[config.mk]
export PLATFORM = ihp-sg13g2
export DESIGN_NAME = la_dmux_pipe
export DESIGN_NICKNAME = d
export VERILOG_FILES = /design/src/rtl/la_dmux_pipe.sv
export SDC_FILE = /design/constraint.sdc
export NUM_CORES = 1
export LEC_CHECK = 0
export BUFFER_PORTS_ARGS = -buffer_cell sg13g2_buf_2
export CAP_MARGIN = 20
export CORE_AREA = 18 18 81 84
export CTS_BUF_LIST = sg13g2_buf_8
export CTS_CLUSTER_DIAMETER = 80
export CTS_CLUSTER_SIZE = 4
export DETAILED_ROUTE_END_ITERATION = 10
export DIE_AREA = 0 0 99 102
export PLACE_DENSITY = 0.49
export SYNTH_ARGS = -nofsm -noshare
export SYNTH_HDL_FRONTEND = slang
export SYNTH_SLANG_ARGS = --single-unit
[constraint.sdc]
create_clock -name clk -period 1.06 [get_ports clk]
set_input_delay 0.265 -clock clk [delete_from_list [all_inputs] [get_ports clk]]
set_output_delay 0.265 -clock clk [all_outputs]
set_load 0.01 [all_outputs]
[src/rtl/la_dmux_pipe.sv]
// rtl/la_dmux_pipe.sv - pipelined one-hot mux with select-integrity monitoring
// Valid travels with data; multi/none legality bits reach the error logic as the sample enters the output stage.
module la_dmux_pipe #(
  parameter int N      = 2,
  parameter int W      = 1,
  parameter int STAGES = 1,
  parameter int CW     = 8,
  parameter     PROP   = "DEFAULT"
) (
  input  logic            clk,
  input  logic            nreset,
  input  logic            clear,
  input  logic            valid_in,
  input  logic [N-1:0]    sel,
  input  logic [N*W-1:0]  in,
  output logic            valid_out,
  output logic [W-1:0]    out,
  output logic            err_multi,
  output logic            err_none,
  output logic [CW-1:0]   errcnt
);

  localparam logic [N-1:0]  SEL_ONE = N'(1);
  localparam logic [CW-1:0] CNT_ONE = CW'(1);
  localparam logic [CW-1:0] CNT_MAX = '1;

  logic [W-1:0] d;
  logic         multi;
  logic         none;

  always_comb begin
    d = '0;
    for (int i = 0; i < N; i++) begin
      d = d | ({W{sel[i]}} & in[i*W +: W]);
    end
  end

  // Clearing the lowest set bit leaves something only when two or more bits were set.
  assign none  = ~|sel;
  assign multi = |(sel & (sel - SEL_ONE));

  logic [STAGES-1:0] sv;
  logic [W-1:0]      sd [STAGES];

  always_ff @(posedge clk or negedge nreset) begin
    if (!nreset) begin
      sv <= '0;
      for (int s = 0; s < STAGES; s++) begin
        sd[s] <= '0;
      end
    end else begin
      sv[0] <= valid_in;
      if (valid_in) begin
        sd[0] <= d;
      end
      for (int s = 1; s < STAGES; s++) begin
        sv[s] <= sv[s-1];
        if (sv[s-1]) begin
          sd[s] <= sd[s-1];
        end
      end
    end
  end

  assign valid_out = sv[STAGES-1];
  assign out       = sd[STAGES-1];

  // Legality bits of the sample about to enter the output stage.
  logic lv;
  logic lm;
  logic lz;

  generate
    if (STAGES == 1) begin : g_shallow
      assign lv = valid_in;
      assign lm = multi;
      assign lz = none;
    end else begin : g_deep
      logic [STAGES-2:0] pm;
      logic [STAGES-2:0] pz;

      always_ff @(posedge clk or negedge nreset) begin
        if (!nreset) begin
          pm <= '0;
          pz <= '0;
        end else begin
          pm[0] <= multi;
          pz[0] <= none;
          for (int s = 1; s < STAGES - 1; s++) begin
            pm[s] <= pm[s-1];
            pz[s] <= pz[s-1];
          end
        end
      end

      assign lv = sv[STAGES-2];
      assign lm = pm[STAGES-2];
      assign lz = pz[STAGES-2];
    end
  endgenerate

  logic em;
  logic ez;

  assign em = lv & lm;
  assign ez = lv & lz;

  // clear takes effect first, so an error arriving alongside it survives.
  always_ff @(posedge clk or negedge nreset) begin
    if (!nreset) begin
      err_multi <= 1'b0;
      err_none  <= 1'b0;
      errcnt    <= '0;
    end else if (clear) begin
      err_multi <= em;
      err_none  <= ez;
      errcnt    <= (em | ez) ? CNT_ONE : '0;
    end else begin
      if (em) err_multi <= 1'b1;
      if (ez) err_none  <= 1'b1;
      if ((em | ez) && errcnt != CNT_MAX) begin
        errcnt <= errcnt + CNT_ONE;
      end
    end
  end

endmodule
[ihp-sg13g2_excerpts/config.mk]
# From ihp-sg13g2/config.mk (excerpt)
# A value set with ?= is a default, which the design's own settings replace.
export DONT_USE_CELLS += \
sg13g2_lgcp_1 \
sg13g2_sighold \
sg13g2_slgcp_1 \
sg13g2_dfrbp_2
export IO_PLACER_V ?= Metal2
export IO_PLACER_H ?= Metal3
export MIN_ROUTING_LAYER    ?= Metal2
export MAX_ROUTING_LAYER    ?= Metal5
[ihp-sg13g2_excerpts/tech.lef]
# From ihp-sg13g2/lef/sg13g2_tech.lef (excerpt)
LAYER Metal2
  TYPE ROUTING ;
  DIRECTION VERTICAL ;
  PITCH 0.48 ;
  WIDTH 0.20 ;
END Metal2
LAYER Metal3
  TYPE ROUTING ;
  DIRECTION HORIZONTAL ;
  PITCH 0.42 ;
  WIDTH 0.20 ;
END Metal3
LAYER Metal4
  TYPE ROUTING ;
  DIRECTION VERTICAL ;
  PITCH 0.48 ;
  WIDTH 0.20 ;
END Metal4
LAYER Metal5
  TYPE ROUTING ;
  DIRECTION HORIZONTAL ;
  PITCH 0.42 ;
  WIDTH 0.20 ;
END Metal5
# From ihp-sg13g2/lef/sg13g2_stdcell.lef (excerpt)
SITE CoreSite
  CLASS CORE ;
  SIZE 0.48 BY 3.78 ;
END CoreSite
[ihp-sg13g2_excerpts/setRC.tcl]
# From ihp-sg13g2/setRC.tcl (excerpt)
# Resistance in kohm and capacitance in pF, per um of wire. Final timing uses extracted values instead.
set_layer_rc -layer Metal2 -resistance 2.53519E-03 -capacitance 1.69121E-04
set_layer_rc -layer Metal3 -resistance 1.54329E-03 -capacitance 1.82832E-04
set_layer_rc -layer Metal4 -resistance 6.31424E-04 -capacitance 1.66454E-04
set_layer_rc -layer Metal5 -resistance 6.84051E-04 -capacitance 8.57431E-05
set_wire_rc -signal -resistance 2.07259E-03 -capacitance 1.73072E-04
set_wire_rc -clock -resistance 2.48603E-03 -capacitance 1.44812E-04
[ihp-sg13g2_excerpts/cells.lib]
/* An excerpt, not the whole library; the values are those that the flow read. It holds, for a
   selection of cell families, the type with the most instances after synthesis of the first run. It
   also covers part of the worst setup path after layout of the first run. Some of that path's arcs
   have their delay table, with only the index points near the path's slews and loads. Of an arc's
   conditions, only those that set its delay on the path are kept. Further tables are examples, with
   their first few index points only. Other cells, attributes and tables are omitted. */
/* ihp-sg13g2/lib/sg13g2_stdcell_typ_1p20V_25C.lib */
library (sg13g2_stdcell_typ_1p20V_25C) {
  delay_model : table_lookup;
  capacitive_load_unit (1,pf);
  leakage_power_unit : "1pW";
  time_unit : "1ns";
  voltage_unit : "1V";
  nom_temperature : 25;
  nom_voltage : 1.2;
  operating_conditions (sg13g2_stdcell_typ_1p20V_25C) {
    process : 1;
    temperature : 25;
    voltage : 1.2;
  }
  power_lut_template (POWER_7x7ds1) {
    variable_1 : input_transition_time;
    variable_2 : total_output_net_capacitance;
  }
  lu_table_template (TIMING_DELAY_7x7ds1) {
    variable_1 : input_net_transition;
    variable_2 : total_output_net_capacitance;
  }
  power_lut_template (passive_POWER_7x1ds1) {
    variable_1 : input_transition_time;
  }
  cell (sg13g2_a21oi_1) {
    area : 9.072;
    cell_leakage_power : 114.477;
    pin (Y) {
      direction : "output";
      function : "!((A1*A2)+B1)";
      max_capacitance : 0.3;
      internal_power () {
        related_pin : "B1";
        rise_power (POWER_7x7ds1) {
          index_1 ("0.0186, 0.0966, 0.174");
          index_2 ("0.001, 0.0234, 0.039");
          values ( \
            "0.00220478, 0.00264468, 0.0026041", \
            "0.00214634, 0.00240001, 0.00244723", \
            "0.00229774, 0.00232475, 0.00238325" \
          );
        }
      }
    }
    pin (A1) {
      direction : "input";
      capacitance : 0.00301392;
    }
    pin (A2) {
      direction : "input";
      capacitance : 0.00304949;
    }
    pin (B1) {
      direction : "input";
      capacitance : 0.00287829;
    }
  }
  cell (sg13g2_a221oi_1) {
    area : 14.5152;
    pin (Y) {
      direction : "output";
      function : "!((A1*A2)+(B1*B2)+C1)";
      max_capacitance : 0.3;
      timing () {
        related_pin : "A2";
        timing_sense : negative_unate;
        timing_type : combinational;
        when : "(A1 * B1 * !B2 * !C1)";
        cell_rise (TIMING_DELAY_7x7ds1) {
          index_1 ("0.0186, 0.0966");
          index_2 ("0.001, 0.0234");
          values ( \
            "0.118621, 0.318279", \
            "0.148888, 0.349803" \
          );
        }
      }
    }
    pin (A1) {
      direction : "input";
      capacitance : 0.00296655;
    }
    pin (A2) {
      direction : "input";
      capacitance : 0.00300247;
    }
    pin (B1) {
      direction : "input";
      capacitance : 0.00292453;
    }
    pin (B2) {
      direction : "input";
      capacitance : 0.00302059;
    }
    pin (C1) {
      direction : "input";
      capacitance : 0.0028559;
    }
  }
  cell (sg13g2_dfrbpq_1) {
    area : 48.9888;
    cell_leakage_power : 510.516;
    pin (Q) {
      direction : "output";
      function : "IQ";
      max_capacitance : 0.3;
      timing () {
        related_pin : "CLK";
        timing_sense : non_unate;
        timing_type : rising_edge;
        cell_rise (TIMING_DELAY_7x7ds1) {
          index_1 ("0.0186, 0.0966, 0.174");
          index_2 ("0.001, 0.0234");
          values ( \
            "0.156312, 0.221556", \
            "0.193883, 0.259702", \
            "0.219552, 0.28525" \
          );
        }
      }
    }
    pin (CLK) {
      direction : "input";
      capacitance : 0.00276968;
      internal_power () {
        rise_power (passive_POWER_7x1ds1) {
          index_1 ("0.0186, 0.0966, 0.174");
          values ( \
            "0.0110468, 0.0106605, 0.0106869" \
          );
        }
      }
    }
    pin (D) {
      direction : "input";
      capacitance : 0.00141962;
    }
    pin (RESET_B) {
      direction : "input";
      capacitance : 0.00508666;
    }
    ff (IQ,IQN) {
      clear : "RESET_B'";
      clocked_on : "CLK";
      next_state : "D";
    }
  }
  cell (sg13g2_inv_1) {
    area : 5.4432;
    cell_leakage_power : 63.0032;
    pin (Y) {
      direction : "output";
      function : "!(A)";
      max_capacitance : 0.3;
    }
    pin (A) {
      direction : "input";
      capacitance : 0.00286745;
    }
  }
  cell (sg13g2_nand4_1) {
    area : 10.8864;
    cell_leakage_power : 91.5718;
    pin (Y) {
      direction : "output";
      function : "!(A*B*C*D)";
      max_capacitance : 0.3;
      timing () {
        related_pin : "B";
        timing_sense : negative_unate;
        timing_type : combinational;
        cell_fall (TIMING_DELAY_7x7ds1) {
          index_1 ("0.0186, 0.0966, 0.174");
          index_2 ("0.001, 0.0234");
          values ( \
            "0.0712232, 0.249198", \
            "0.0971045, 0.281225", \
            "0.115536, 0.311595" \
          );
        }
      }
    }
    pin (A) {
      direction : "input";
      capacitance : 0.00287103;
    }
    pin (B) {
      direction : "input";
      capacitance : 0.00301034;
    }
    pin (C) {
      direction : "input";
      capacitance : 0.00302907;
    }
    pin (D) {
      direction : "input";
      capacitance : 0.00299934;
    }
  }
  cell (sg13g2_nor3_1) {
    area : 9.072;
    cell_leakage_power : 95.0841;
    pin (Y) {
      direction : "output";
      function : "!(A+B+C)";
      max_capacitance : 0.3;
    }
    pin (A) {
      direction : "input";
      capacitance : 0.00301098;
    }
    pin (B) {
      direction : "input";
      capacitance : 0.00302226;
    }
    pin (C) {
      direction : "input";
      capacitance : 0.00289876;
    }
  }
  cell (sg13g2_or4_1) {
    area : 14.5152;
    pin (X) {
      direction : "output";
      function : "(A+B+C+D)";
      max_capacitance : 0.3;
      timing () {
        related_pin : "B";
        timing_sense : positive_unate;
        timing_type : combinational;
        cell_fall (TIMING_DELAY_7x7ds1) {
          index_1 ("0.0966, 0.174");
          index_2 ("0.001, 0.0234, 0.039");
          values ( \
            "0.207851, 0.294941, 0.336359", \
            "0.227657, 0.315357, 0.35701" \
          );
        }
      }
    }
    pin (A) {
      direction : "input";
      capacitance : 0.00258785;
    }
    pin (B) {
      direction : "input";
      capacitance : 0.00249715;
    }
    pin (C) {
      direction : "input";
      capacitance : 0.00246439;
    }
    pin (D) {
      direction : "input";
      capacitance : 0.00238229;
    }
  }
}
Cells and area after synthesis of the first run, for the excerpt's cell types.
Instances and area: dfrbpq_1 (number 12, area of all instances 587.9 um^2); a21oi_1 (number 6, area of all instances 54.4 um^2); nor3_1 (number 5, area of all instances 45.4 um^2); inv_1 (number 4, area of all instances 21.8 um^2); nand4_1 (number 3, area of all instances 32.7 um^2); a221oi_1 (number 1, area of all instances 14.5 um^2); or4_1 (number 1, area of all instances 14.5 um^2); types not in the excerpt (15) (number 28, area of all instances 283.0 um^2); total (number 60, area of all instances 1054.1 um^2).

Cell delays on the worst setup path of the routed design of the first run. Loads are pin plus wire capacitance. Wire resistance can move a delay away from a plain table lookup.

Path kind: register to register. Clock arrival at the launching flip-flop: 0.1234 ns.

Arc by arc: dfrbpq_1 (pins CLK->Q, transitions rise->rise, input wire delay 0.0000 ns, input transition 0.0259 ns, fanout 4, load 0.0189 pF, arc delay 0.2118 ns); nand4_1 (pins B->Y, transitions rise->fall, input wire delay 0.0002 ns, input transition 0.0842 ns, fanout 3, load 0.0126 pF, arc delay 0.1882 ns); or4_1 (pins B->X, transitions fall->fall, input wire delay 0.0001 ns, input transition 0.1705 ns, fanout 3, load 0.0134 pF, arc delay 0.2754 ns); a221oi_1 (pins A2->Y, transitions fall->rise, input wire delay 0.0001 ns, input transition 0.0756 ns, fanout 1, load 0.0025 pF, arc delay 0.1544 ns).

Arrival: 0.9536 ns. Required time: 1.0468 ns. Slack: 0.0932 ns.

==> results of run 1 <==
flip-flops by register name (all words and copies together), names as in the netlist:
name       cells
err_none       1
valid_out      1
out            1
errcnt         8
err_multi      1
synth_stat cells, types with 3 or more instances:
cell type and count:
nand2b_1 3, nor3_1 5, a21oi_1 6, nand4_1 3, dfrbpq_1 12, o21ai_1 3
inv_1 4, nor2_1 3, nand2_1 3
final timing paths:
path / startpoint / end / depth (start not counted)
max: errcnt[2] / errcnt[6] / 3
min: valid_in / valid_out / 1
max reg2reg: errcnt[2] / errcnt[6] / 3
min reg2reg: err_multi / err_multi / 2
max in group asynchronous: nreset / valid_out / 2
min in group asynchronous: nreset / errcnt[1] / 1
layout make-up:
type / instances / share of cell area, %
Inverter: 4 / 1.64
Timing Repair Buffer: 24 / 15.8
Multi-Input combinational cell: 43 / 32.9
Clock buffer: 3 / 5.33
Sequential cell: 12 / 44.3
placed cells by master (no fill, tap or decap), drive strengths merged, types with 2 or more instances in the layout:
| cell type | n |
|---|---|
| a21oi | 6 |
| nor2 | 3 |
| and3 | 2 |
| nand3 | 2 |
| inv | 4 |
| nor3 | 6 |
| nand2b | 3 |
| buf | 27 |
| mux2 | 2 |
| nand4 | 3 |
| nand2 | 3 |
| or2 | 3 |
| nor2b | 2 |
| dfrbpq | 12 |
| o21ai | 3 |
cell families after synthesis:
group | after synthesis | share of synthesized area [%]
xor+xnor | 1 | 1.38
mux | 2 | 3.44
simple gates | 29 | 26.5
compound gates | 11 | 10.2
buf+inv | 5 | 2.75
flops | 12 | 55.8
per-stage QoR:
step / utilization, % / setup WS [ns] / hold WS (ns)
after floorplan: - / 0.132 / 0.293
after global placement: 31.4 / 0.0451 / 0.283
after detailed placement: 31.4 / 0.0448 / 0.281
after CTS: 33.1 / 0.0913 / 0.259
after global routing: 33.1 / 0.00850 / 0.263
final: 33.1 / 0.0932 / 0.262
where the power goes:
group          internal (W)  switching [W]  total (W)
clock network      0.000208       0.000106   0.000314
logic             0.0000329      0.0000377  0.0000706
registers          0.000632     0.00000518   0.000638
total              0.000874       0.000149    0.00102
layer usage:
metal   GRT usage, %  wire [um]  up-vias
Metal1             -          -      275
Metal5             0          0        -
Metal3          4.27        810        4
Metal4             0         16        0
Metal2          8.42       1180      200
==> summary.md, run 1 <==
| Metric | Value |
|---|---|
| Clk sink count | 12 |
| Share of cells above drive strength 1 | 29.1% |
| Row Count | 17 |
| RSZ-0062 raised after global routing | false |
| TritonCTS buffer count | 3 |
| Sequential area share after synthesis | 55.8% |
| Worst Setup End Kind | flop |
| Final setup viols | 0 |
| Slew margin rel. | 93.0% |
| R2R Setup Slk | 0.09 ns |
| Die X | 99 um |
| PortBufs | 19 |
| Finished Layout Cells | 86 |
| CP Buf/Inv Count | 0 |
| DIE AREA | 10100 um2 |
| Max-fanout violation count | 0 |
| First-pass GRT wire length | 3330 um |
| Root buffer cell | buf_8 |
| CTS tree | built |
| Crit path cell chain | nand4_1 > or4_1 > a221oi_1 |
| Measured slew at the worst slew-check pin | 0.175 ns |
| Synth Cell Area | 1050 um2 |
| Max rail drop VDD | 2.10 mV |
| FF+latch area | 588 um2 |
| F_max | 1030 MHz |
| Clock Tree Buf Depth | 2 |
| Synth Net Count | 68 |
| Antenna-violating nets left | 0 |
| Via-to-Cell Ratio | 5.57 |
| Total Neg Setup Slack | 0 ns |
| Post-layout min period | 0.967 ns |
| Clock-pin slew on the worst setup and hold paths | 0.03 ns |
| WP data required | 1.05 ns |
| Die Ht | 102 um |
| Status | completed |
| Antenna Cells | 0 |
| CORE AREA | 4010 um2 |
| RePlAce Congestion | 0.472 |
| Slowest CP cell | or4_1 |
| Power, Total | 0.00102 W |
| Placed insts | 83 |
| DRC viols | 0 |
| Tightest Hold Check Type | in -> reg |
| GRT Total Usage | 3.07% |
| Tap cells | 0 |
| Post-route cell area | 1330 um2 |
| Critical path class | reg -> reg |
| Period utilization | 91.2% |
| Top FF cell, synth | dfrbpq_1 |
| Cell area power density | 770 nW/um2 |
| Synth top area cells | dfrbpq_1 56%, a21oi_1 5.2%, nor3_1 4.3%, mux2_1 3.4%, nand4_1 3.1% |
| Routed WL per cell | 23.4 um |
| GRT overflow | 0 |
| Top-level port count | 20 |
| Number of DRC markers in iteration 0 | 23 |
| Post-Syn Area per Cell | 17.6 um2 |
| Worst Setup Start Kind | flop |
| Resize count post-CTS | 0 |
| Final nets | 96 |
| CP max stage delay | 0.28 ns |
| Detailed-route via count | 479 |
| Biggest area consumer among synthesized cells | dfrbpq_1 |
| Count of pins over their slew limit | 0 |
| Vias in the first global route | 527 |
| Placed cell areas | 1260 um2 |
| Largest net degree at the start of global routing | 9 |
| Initial Util | 26.3% |
| Drt first pass iters | 4 |
| Initial antenna violation count | 0 |
| Crit path DAT | 0.95 ns |
| Final HPWL DP | 1670 um |
| Netlist cell types | 22 |
| Worst-skew pair later-pin latency | 0.13 ns |
| CP Max Fanout | 4 |
| Worst path top cell family by delay | simple AND/OR/NAND/NOR gates |
| #FFs+latches synth | 12 |
| Total wire length | 2010 um |
| # Post-CTS Setup Buffers | 0 |
| Fill cell count | 280 |
| Multi-input logic area | 437 um2 |
| Hold Vio Cnt, Final | 0 |
| Syn Inst Count | 60 |
| Worst Skew | 0.00187 ns |
| Yosys top cell area share | 55.8% |
| Max-cap violations | 0 |
| Pleak | 171 nW |
| Layout area overhead | 26.0% |
| Htree depth | 1 |
| Hold_buf cts | 0 |
| Synthesis Warnings | 1 |
Power figures use the tool's default switching activity.
==> inputs of run 2 (changes only) <==
--- a/config.mk
+++ b/config.mk
@@ -14,6 +14,7 @@
 export DETAILED_ROUTE_END_ITERATION = 10
 export DIE_AREA = 0 0 99 102
 export PLACE_DENSITY = 0.49
+export REMOVE_ABC_BUFFERS = 1
 export SYNTH_ARGS = -nofsm -noshare
 export SYNTH_HDL_FRONTEND = slang
 export SYNTH_SLANG_ARGS = --single-unit
==> run 2 against run 1 <==
Global-route usage is the same; non-clock buffer count grew 1; via count grew 6.3%; die area is the same; combinational power grew 3.1%; design area grew 0.55%; first-iteration DRC count shrank 8.7%; clock power grew 1%; power grew 0.61%; flip-flop and latch count is the same; worst setup slack gained 0.029 ns; final cell count grew 1.2%.
==> summary.md, run 2 (same netlist as run 1, synthesis figures left out) <==
| Metric | Value |
|---|---|
| Share of cells above drive strength 1 | 28.7% (-0.33 points) |
| CTS tree | built |
| Number of DRC markers in iteration 0 | 21 (-8.7%) |
| Metal3 wire length | 931 um (+15%) |
| Vias in the first global route | 543 (+3.0%) |
| Clock-pin slew on the worst setup and hold paths | 0.03 ns (about the same) |
| Detailed-route via count | 509 (+6.3%) |
| GRT Total Usage | 3.07% (unchanged) |
| Commonest non-fill, non-tap cell in the layout | buf_2 |
| Row Count | 17 (unchanged) |
| Max-cap violations | 0 (unchanged) |
| Top reg by flops | errcnt |
| DRC viols | 0 (unchanged) |
| Metal2 WL | 1190 um (+0.34%) |
| Layout area overhead | 26.7% |
| Period utilization | 88.5% (-2.7 points) |
| Crit path DAT | 0.94 ns (about the same) |
| Largest net degree at the start of global routing | 9 (unchanged) |
| Final nets | 97 (+1.0%) |
| Worst Setup Start Kind | flop |
| CP Max Fanout | 6 (+2) |
| Status | completed |
| WP data required | 1.06 ns (about the same) |
| Power, Total | 0.00103 W (+0.61%) |
| Routed wl Metal4 | 3 um (-81%) |
| Final setup viols | 0 (unchanged) |
| Clk sink count | 12 (unchanged) |
| # Post-CTS Setup Buffers | 0 (unchanged) |
| Worst-skew pair later-pin latency | 0.13 ns (about the same) |
| Pleak | 171 nW (+0.29%) |
| Pre-CTS setup slack | 0.0340 ns (-0.0108 ns) |
| Worst Setup End Kind | flop |
| Max rail drop VDD | 3.84 mV (+83%) |
| GR Util Metal2 | 7.48% (-0.94 points) |
| Tightest Hold Check Type | in -> reg |
| Top-level port count | 20 (unchanged) |
| Die X | 99 um (unchanged) |
| Root buffer cell | buf_8 |
| GRT overflow | 0 (unchanged) |
| RSZ-0062 raised after global routing | false |
| F_max | 1070 MHz (+3.1%) |
| Critical path class | reg -> reg |
| Hold WS | 0.262 ns (+0.0000810 ns) |
| Clock Tree Buf Depth | 2 (unchanged) |
| Count of pins over their slew limit | 0 (unchanged) |
| Routing usage on Metal4 | 0% (unchanged) |
| Hold Vio Cnt, Final | 0 (unchanged) |
| Final HPWL DP | 1670 um (-0.48%) |
| PortBufs | 19 (unchanged) |
| First-pass GRT wire length | 3230 um (-3.2%) |
| Via-to-Cell Ratio | 5.85 (+5.0%) |
| Total wire length | 2120 um (+5.6%) |
| Antenna-violating nets left | 0 (unchanged) |
| Initial Util | 26.3% (unchanged) |
| DIE AREA | 10100 um2 (unchanged) |
| TritonCTS buffer count | 3 (unchanged) |
| Post-route setup slack | 0.122 ns (+0.0287 ns) |
| Worst Skew | 0.00153 ns (-0.000334 ns) |
| Most frequent cells in the layout | 20 x buf_2, 12 x dfrbpq_1, 6 x a21oi_1 |
| Drt first pass iters | 2 (-2) |
| Initial antenna violation count | 0 (unchanged) |
| Cell area power density | 771 nW/um2 (about the same) |
| Max-fanout violation count | 0 (unchanged) |
| Metal3 Use GR | 5.02% (+0.74 points) |
| RePlAce Congestion | 0.475 (+0.66%) |
| Routed WL per cell | 24.4 um (+4.4%) |
| Max FFs per register | 8 (unchanged) |
| Measured slew at the worst slew-check pin | 0.203 ns (+0.0285 ns) |
| Total Neg Setup Slack | 0 ns (unchanged) |
| CORE AREA | 4010 um2 (unchanged) |
| Resize count post-CTS | 0 (unchanged) |
| Post-layout min period | 0.938 ns (-0.0287 ns) |
| GRT Max-Usage Layer | Metal2 |
| Hold_buf cts | 0 (unchanged) |
| Slew margin rel. | 91.9% (-1.1 points) |
| Antenna Cells | 0 (unchanged) |
| Die Ht | 102 um (unchanged) |
| Htree depth | 1 (unchanged) |
| Tap cells | 0 (unchanged) |
==> run 2: changes by cell type in the layout (fill, tap and decap cells not counted) <==
cell / delta
buf_1: +1
==> run 2: worst max-delay path, stage by stage (launching register included) <==
cell	delay, ns
dfrbpq_1	0.24
nand4_1	0.21
or2_2	0.19
and3_1	0.09
nor3_1	0.08
==> run 2: worst paths after layout <==
kind                            cells after the start       from        end  slack [ns]
worst max register to register                      4  errcnt[7]  errcnt[1]        0.12
worst max-delay path                                4  errcnt[7]  errcnt[1]        0.12
worst min register to register                      2   err_none   err_none        0.29
max in group asynchronous                           2     nreset  errcnt[4]        0.50
worst min-delay path                                1   valid_in  valid_out        0.26
min in group asynchronous                           1     nreset  errcnt[1]        0.35
==> run 2: layout make-up <==
| cell class | instances | area (um2) |
|---|---|---|
| clock buffer | 3 | 70.8 |
| inverter | 4 | 21.8 |
| sequential | 12 | 588 |
| multi-input combinational | 43 | 437 |
| fill | 275 | 2670 |
| timing repair buffer | 25 | 218 |
==> run 2: metal layers <==
layer | vias to the layer above | part of all wire (%)
Metal5 | - | 0
Metal4 | 0 | 0.14
Metal3 | 2 | 44
Metal2 | 231 | 56
Metal1 | 276 | -
==> run 2: per-stage QoR <==
step,instances,util (%),cell area (um2)
floorplan,59,-,1050
global placement,84,31.5,1260
detailed placement,84,31.5,1260
CTS,87,33.3,1340
global route,87,33.3,1340
finish,87,33.3,1340
==> run 2: report_power, final <==
group,switching [W],internal [W]
combinational,0.0000399,0.0000329
sequential,0.00000518,0.000632
clock,0.000110,0.000209
total,0.000155,0.000874
==> inputs of run 3 (changes only) <==
--- a/config.mk
+++ b/config.mk
@@ -7,12 +7,12 @@
 export LEC_CHECK = 0
 export BUFFER_PORTS_ARGS = -buffer_cell sg13g2_buf_2
 export CAP_MARGIN = 20
-export CORE_AREA = 18 18 81 84
-export CTS_BUF_LIST = sg13g2_buf_8
+export CORE_AREA = 24 24 87 90
+export CTS_BUF_LIST = sg13g2_buf_4
 export CTS_CLUSTER_DIAMETER = 80
 export CTS_CLUSTER_SIZE = 4
 export DETAILED_ROUTE_END_ITERATION = 10
-export DIE_AREA = 0 0 99 102
+export DIE_AREA = 0 0 111 114
 export PLACE_DENSITY = 0.49
 export REMOVE_ABC_BUFFERS = 1
 export SYNTH_ARGS = -nofsm -noshare
==> run 3 against run 2 <==
Power decreased by 12%; largest power group unchanged; fmax decreased by 2.0%; final cell count increased by 4.6%; utilization increased by 1.9 points; critical path type unchanged; global-route usage decreased by 0.49 points; combinational power increased by 4.0%.
==> summary.md, run 3 (same netlist as run 1, synthesis figures left out) <==
| Metric | Value |
|---|---|
| Status | completed |
| Cell area power density | 676 nW/um2 (-12%) |
| Antenna Cells | 0 (unchanged) |
| Clk sink count | 12 (unchanged) |
| Row Count | 16 (-1) |
| Die Ht | 114 um (+12%) |
| Worst Skew | 0.00318 ns (+0.00165 ns) |
| Resize count post-CTS | 0 (unchanged) |
| Final nets | 101 (+4.1%) |
| Top reg by flops | errcnt |
| Post-layout min period | 0.957 ns (+0.0193 ns) |
| Worst Setup Start Kind | flop |
| # Post-CTS Setup Buffers | 0 (unchanged) |
| Period utilization | 90.3% (+1.8 points) |
| Final setup viols | 0 (unchanged) |
| Measured slew at the worst slew-check pin | 0.187 ns (-0.0165 ns) |
| Slowest CP cell | dfrbpq_1 |
| GRT overflow | 0 (unchanged) |
| Clock Tree Buf Depth | 2 (unchanged) |
| Most frequent cells in the layout | 20 x buf_2, 12 x dfrbpq_1, 9 x buf_1 |
| Htree depth | 1 (unchanged) |
| DIE AREA | 12700 um2 (+25%) |
| Final HPWL DP | 1870 um (+12%) |
| Die X | 111 um (+12%) |
| Via-to-Cell Ratio | 5.85 (about the same) |
| CP Max Fanout | 4 (-2) |
| CORE AREA | 3800 um2 (-5.2%) |
| DRC viols | 0 (unchanged) |
| Final core occ | 35.2% (+1.9 points) |
| F_max | 1040 MHz (-2.0%) |
| Total wire length | 2260 um (+6.7%) |
| Max-fanout violation count | 0 (unchanged) |
| PortBufs | 19 (unchanged) |
| Worst Setup End Kind | flop |
| Crit path cell chain | nand4_1 > buf_1 > nor3_2 > a21oi_1 > nor3_1 |
| Total Neg Setup Slack | 0 ns (unchanged) |
| CP Buf/Inv Count | 1 (+1) |
| Worst path top cell family by delay | simple AND/OR/NAND/NOR gates |
| Vias in the first global route | 555 (+2.2%) |
| GRT Total Usage | 2.57% (-0.49 points) |
| Share of cells above drive strength 1 | 27.5% (-1.3 points) |
| Tap cells | 0 (unchanged) |
| Max FFs per register | 8 (unchanged) |
| Layout area overhead | 26.9% |
| Root buffer cell | buf_4 |
| Finished Layout Cells | 91 (+4.6%) |
| Clock-pin slew on the worst setup and hold paths | 0.04 ns (about the same) |
| RSZ-0062 raised after global routing | false |
| Worst hold path depth | 1 (unchanged) |
| Tightest Hold Check Type | in -> reg |
| Hold WS | 0.222 ns (-0.0409 ns) |
| CP max stage delay | 0.22 ns (-0.02 ns) |
| Pleak | 156 nW (-8.7%) |
| RePlAce Congestion | 0.520 (+9.5%) |
| Top-level port count | 20 (unchanged) |
| Worst-skew pair later-pin latency | 0.17 ns (+0.04 ns) |
| Hold Vio Cnt, Final | 0 (unchanged) |
| Max-cap violations | 0 (unchanged) |
| Crit path DAT | 1.00 ns (+0.06 ns) |
| Drt first pass iters | 4 (+2) |
| WP data required | 1.10 ns (+0.04 ns) |
| Critical path class | reg -> reg |
| Initial antenna violation count | 0 (unchanged) |
| Routed WL per cell | 24.9 um (+2.0%) |
| Largest net degree at the start of global routing | 9 (unchanged) |
| Initial Util | 27.7% (+1.4 points) |
| Placed insts | 88 (+4.8%) |
| CTS tree | built |
| Slew margin rel. | 92.5% (+0.66 points) |
| Path depth of the worst reg2reg path | 5 (+1) |
| Detailed-route via count | 532 (+4.5%) |
| Antenna-violating nets left | 0 (unchanged) |
| Critical Path Stages | 5 (+1) |
| First-pass GRT wire length | 3540 um (+9.8%) |
| Max rail drop VDD | 2.76 mV (-28%) |
| Number of DRC markers in iteration 0 | 38 (+81%) |
| TritonCTS buffer count | 3 (unchanged) |
| Count of pins over their slew limit | 0 (unchanged) |
| Hold_buf cts | 0 (unchanged) |
| Commonest non-fill, non-tap cell in the layout | buf_2 |
==> run 3: layer usage <==
layer	GRT usage (%)	wire length [um]
Metal4	0	2
Metal3	4.46	1160
Metal2	6.02	1100
Metal5	0	0
==> run 3: final cells by class <==
class	count	area [um2]
clock buffer	3	43.5
fill	267	2470
inverter	4	21.8
multi-input combinational	43	437
sequential	12	588
timing repair buffer	29	247
==> run 3: stage by stage <==
step	setup slack (ns)	instance area [um2]	total power, W
2_1_floorplan	0.132	1050	0.000671
3_3_place_gp	0.0349	1290	0.000720
3_5_place_dp	0.0433	1290	0.000720
4_1_cts	0.103	1340	0.000915
5_1_grt	0.0173	1340	0.000935
6_report	0.103	1340	0.000903
==> run 3: power by group <==
| group | switching (W) | internal (W) | total [W] |
|---|---|---|---|
| combinational | 0.0000411 | 0.0000345 | 0.0000757 |
| sequential | 0.00000489 | 0.000630 | 0.000635 |
| clock | 0.0000884 | 0.000104 | 0.000193 |
==> run 3: final timing paths <==
path | startpoint | to | slack (ns)
max | errcnt[2] | errcnt[5] | 0.10
min | valid_in | valid_out | 0.22
max reg2reg | errcnt[2] | errcnt[5] | 0.10
min reg2reg | err_multi | err_multi | 0.30
max in group asynchronous | nreset | out | 0.55
min in group asynchronous | nreset | errcnt[4] | 0.31
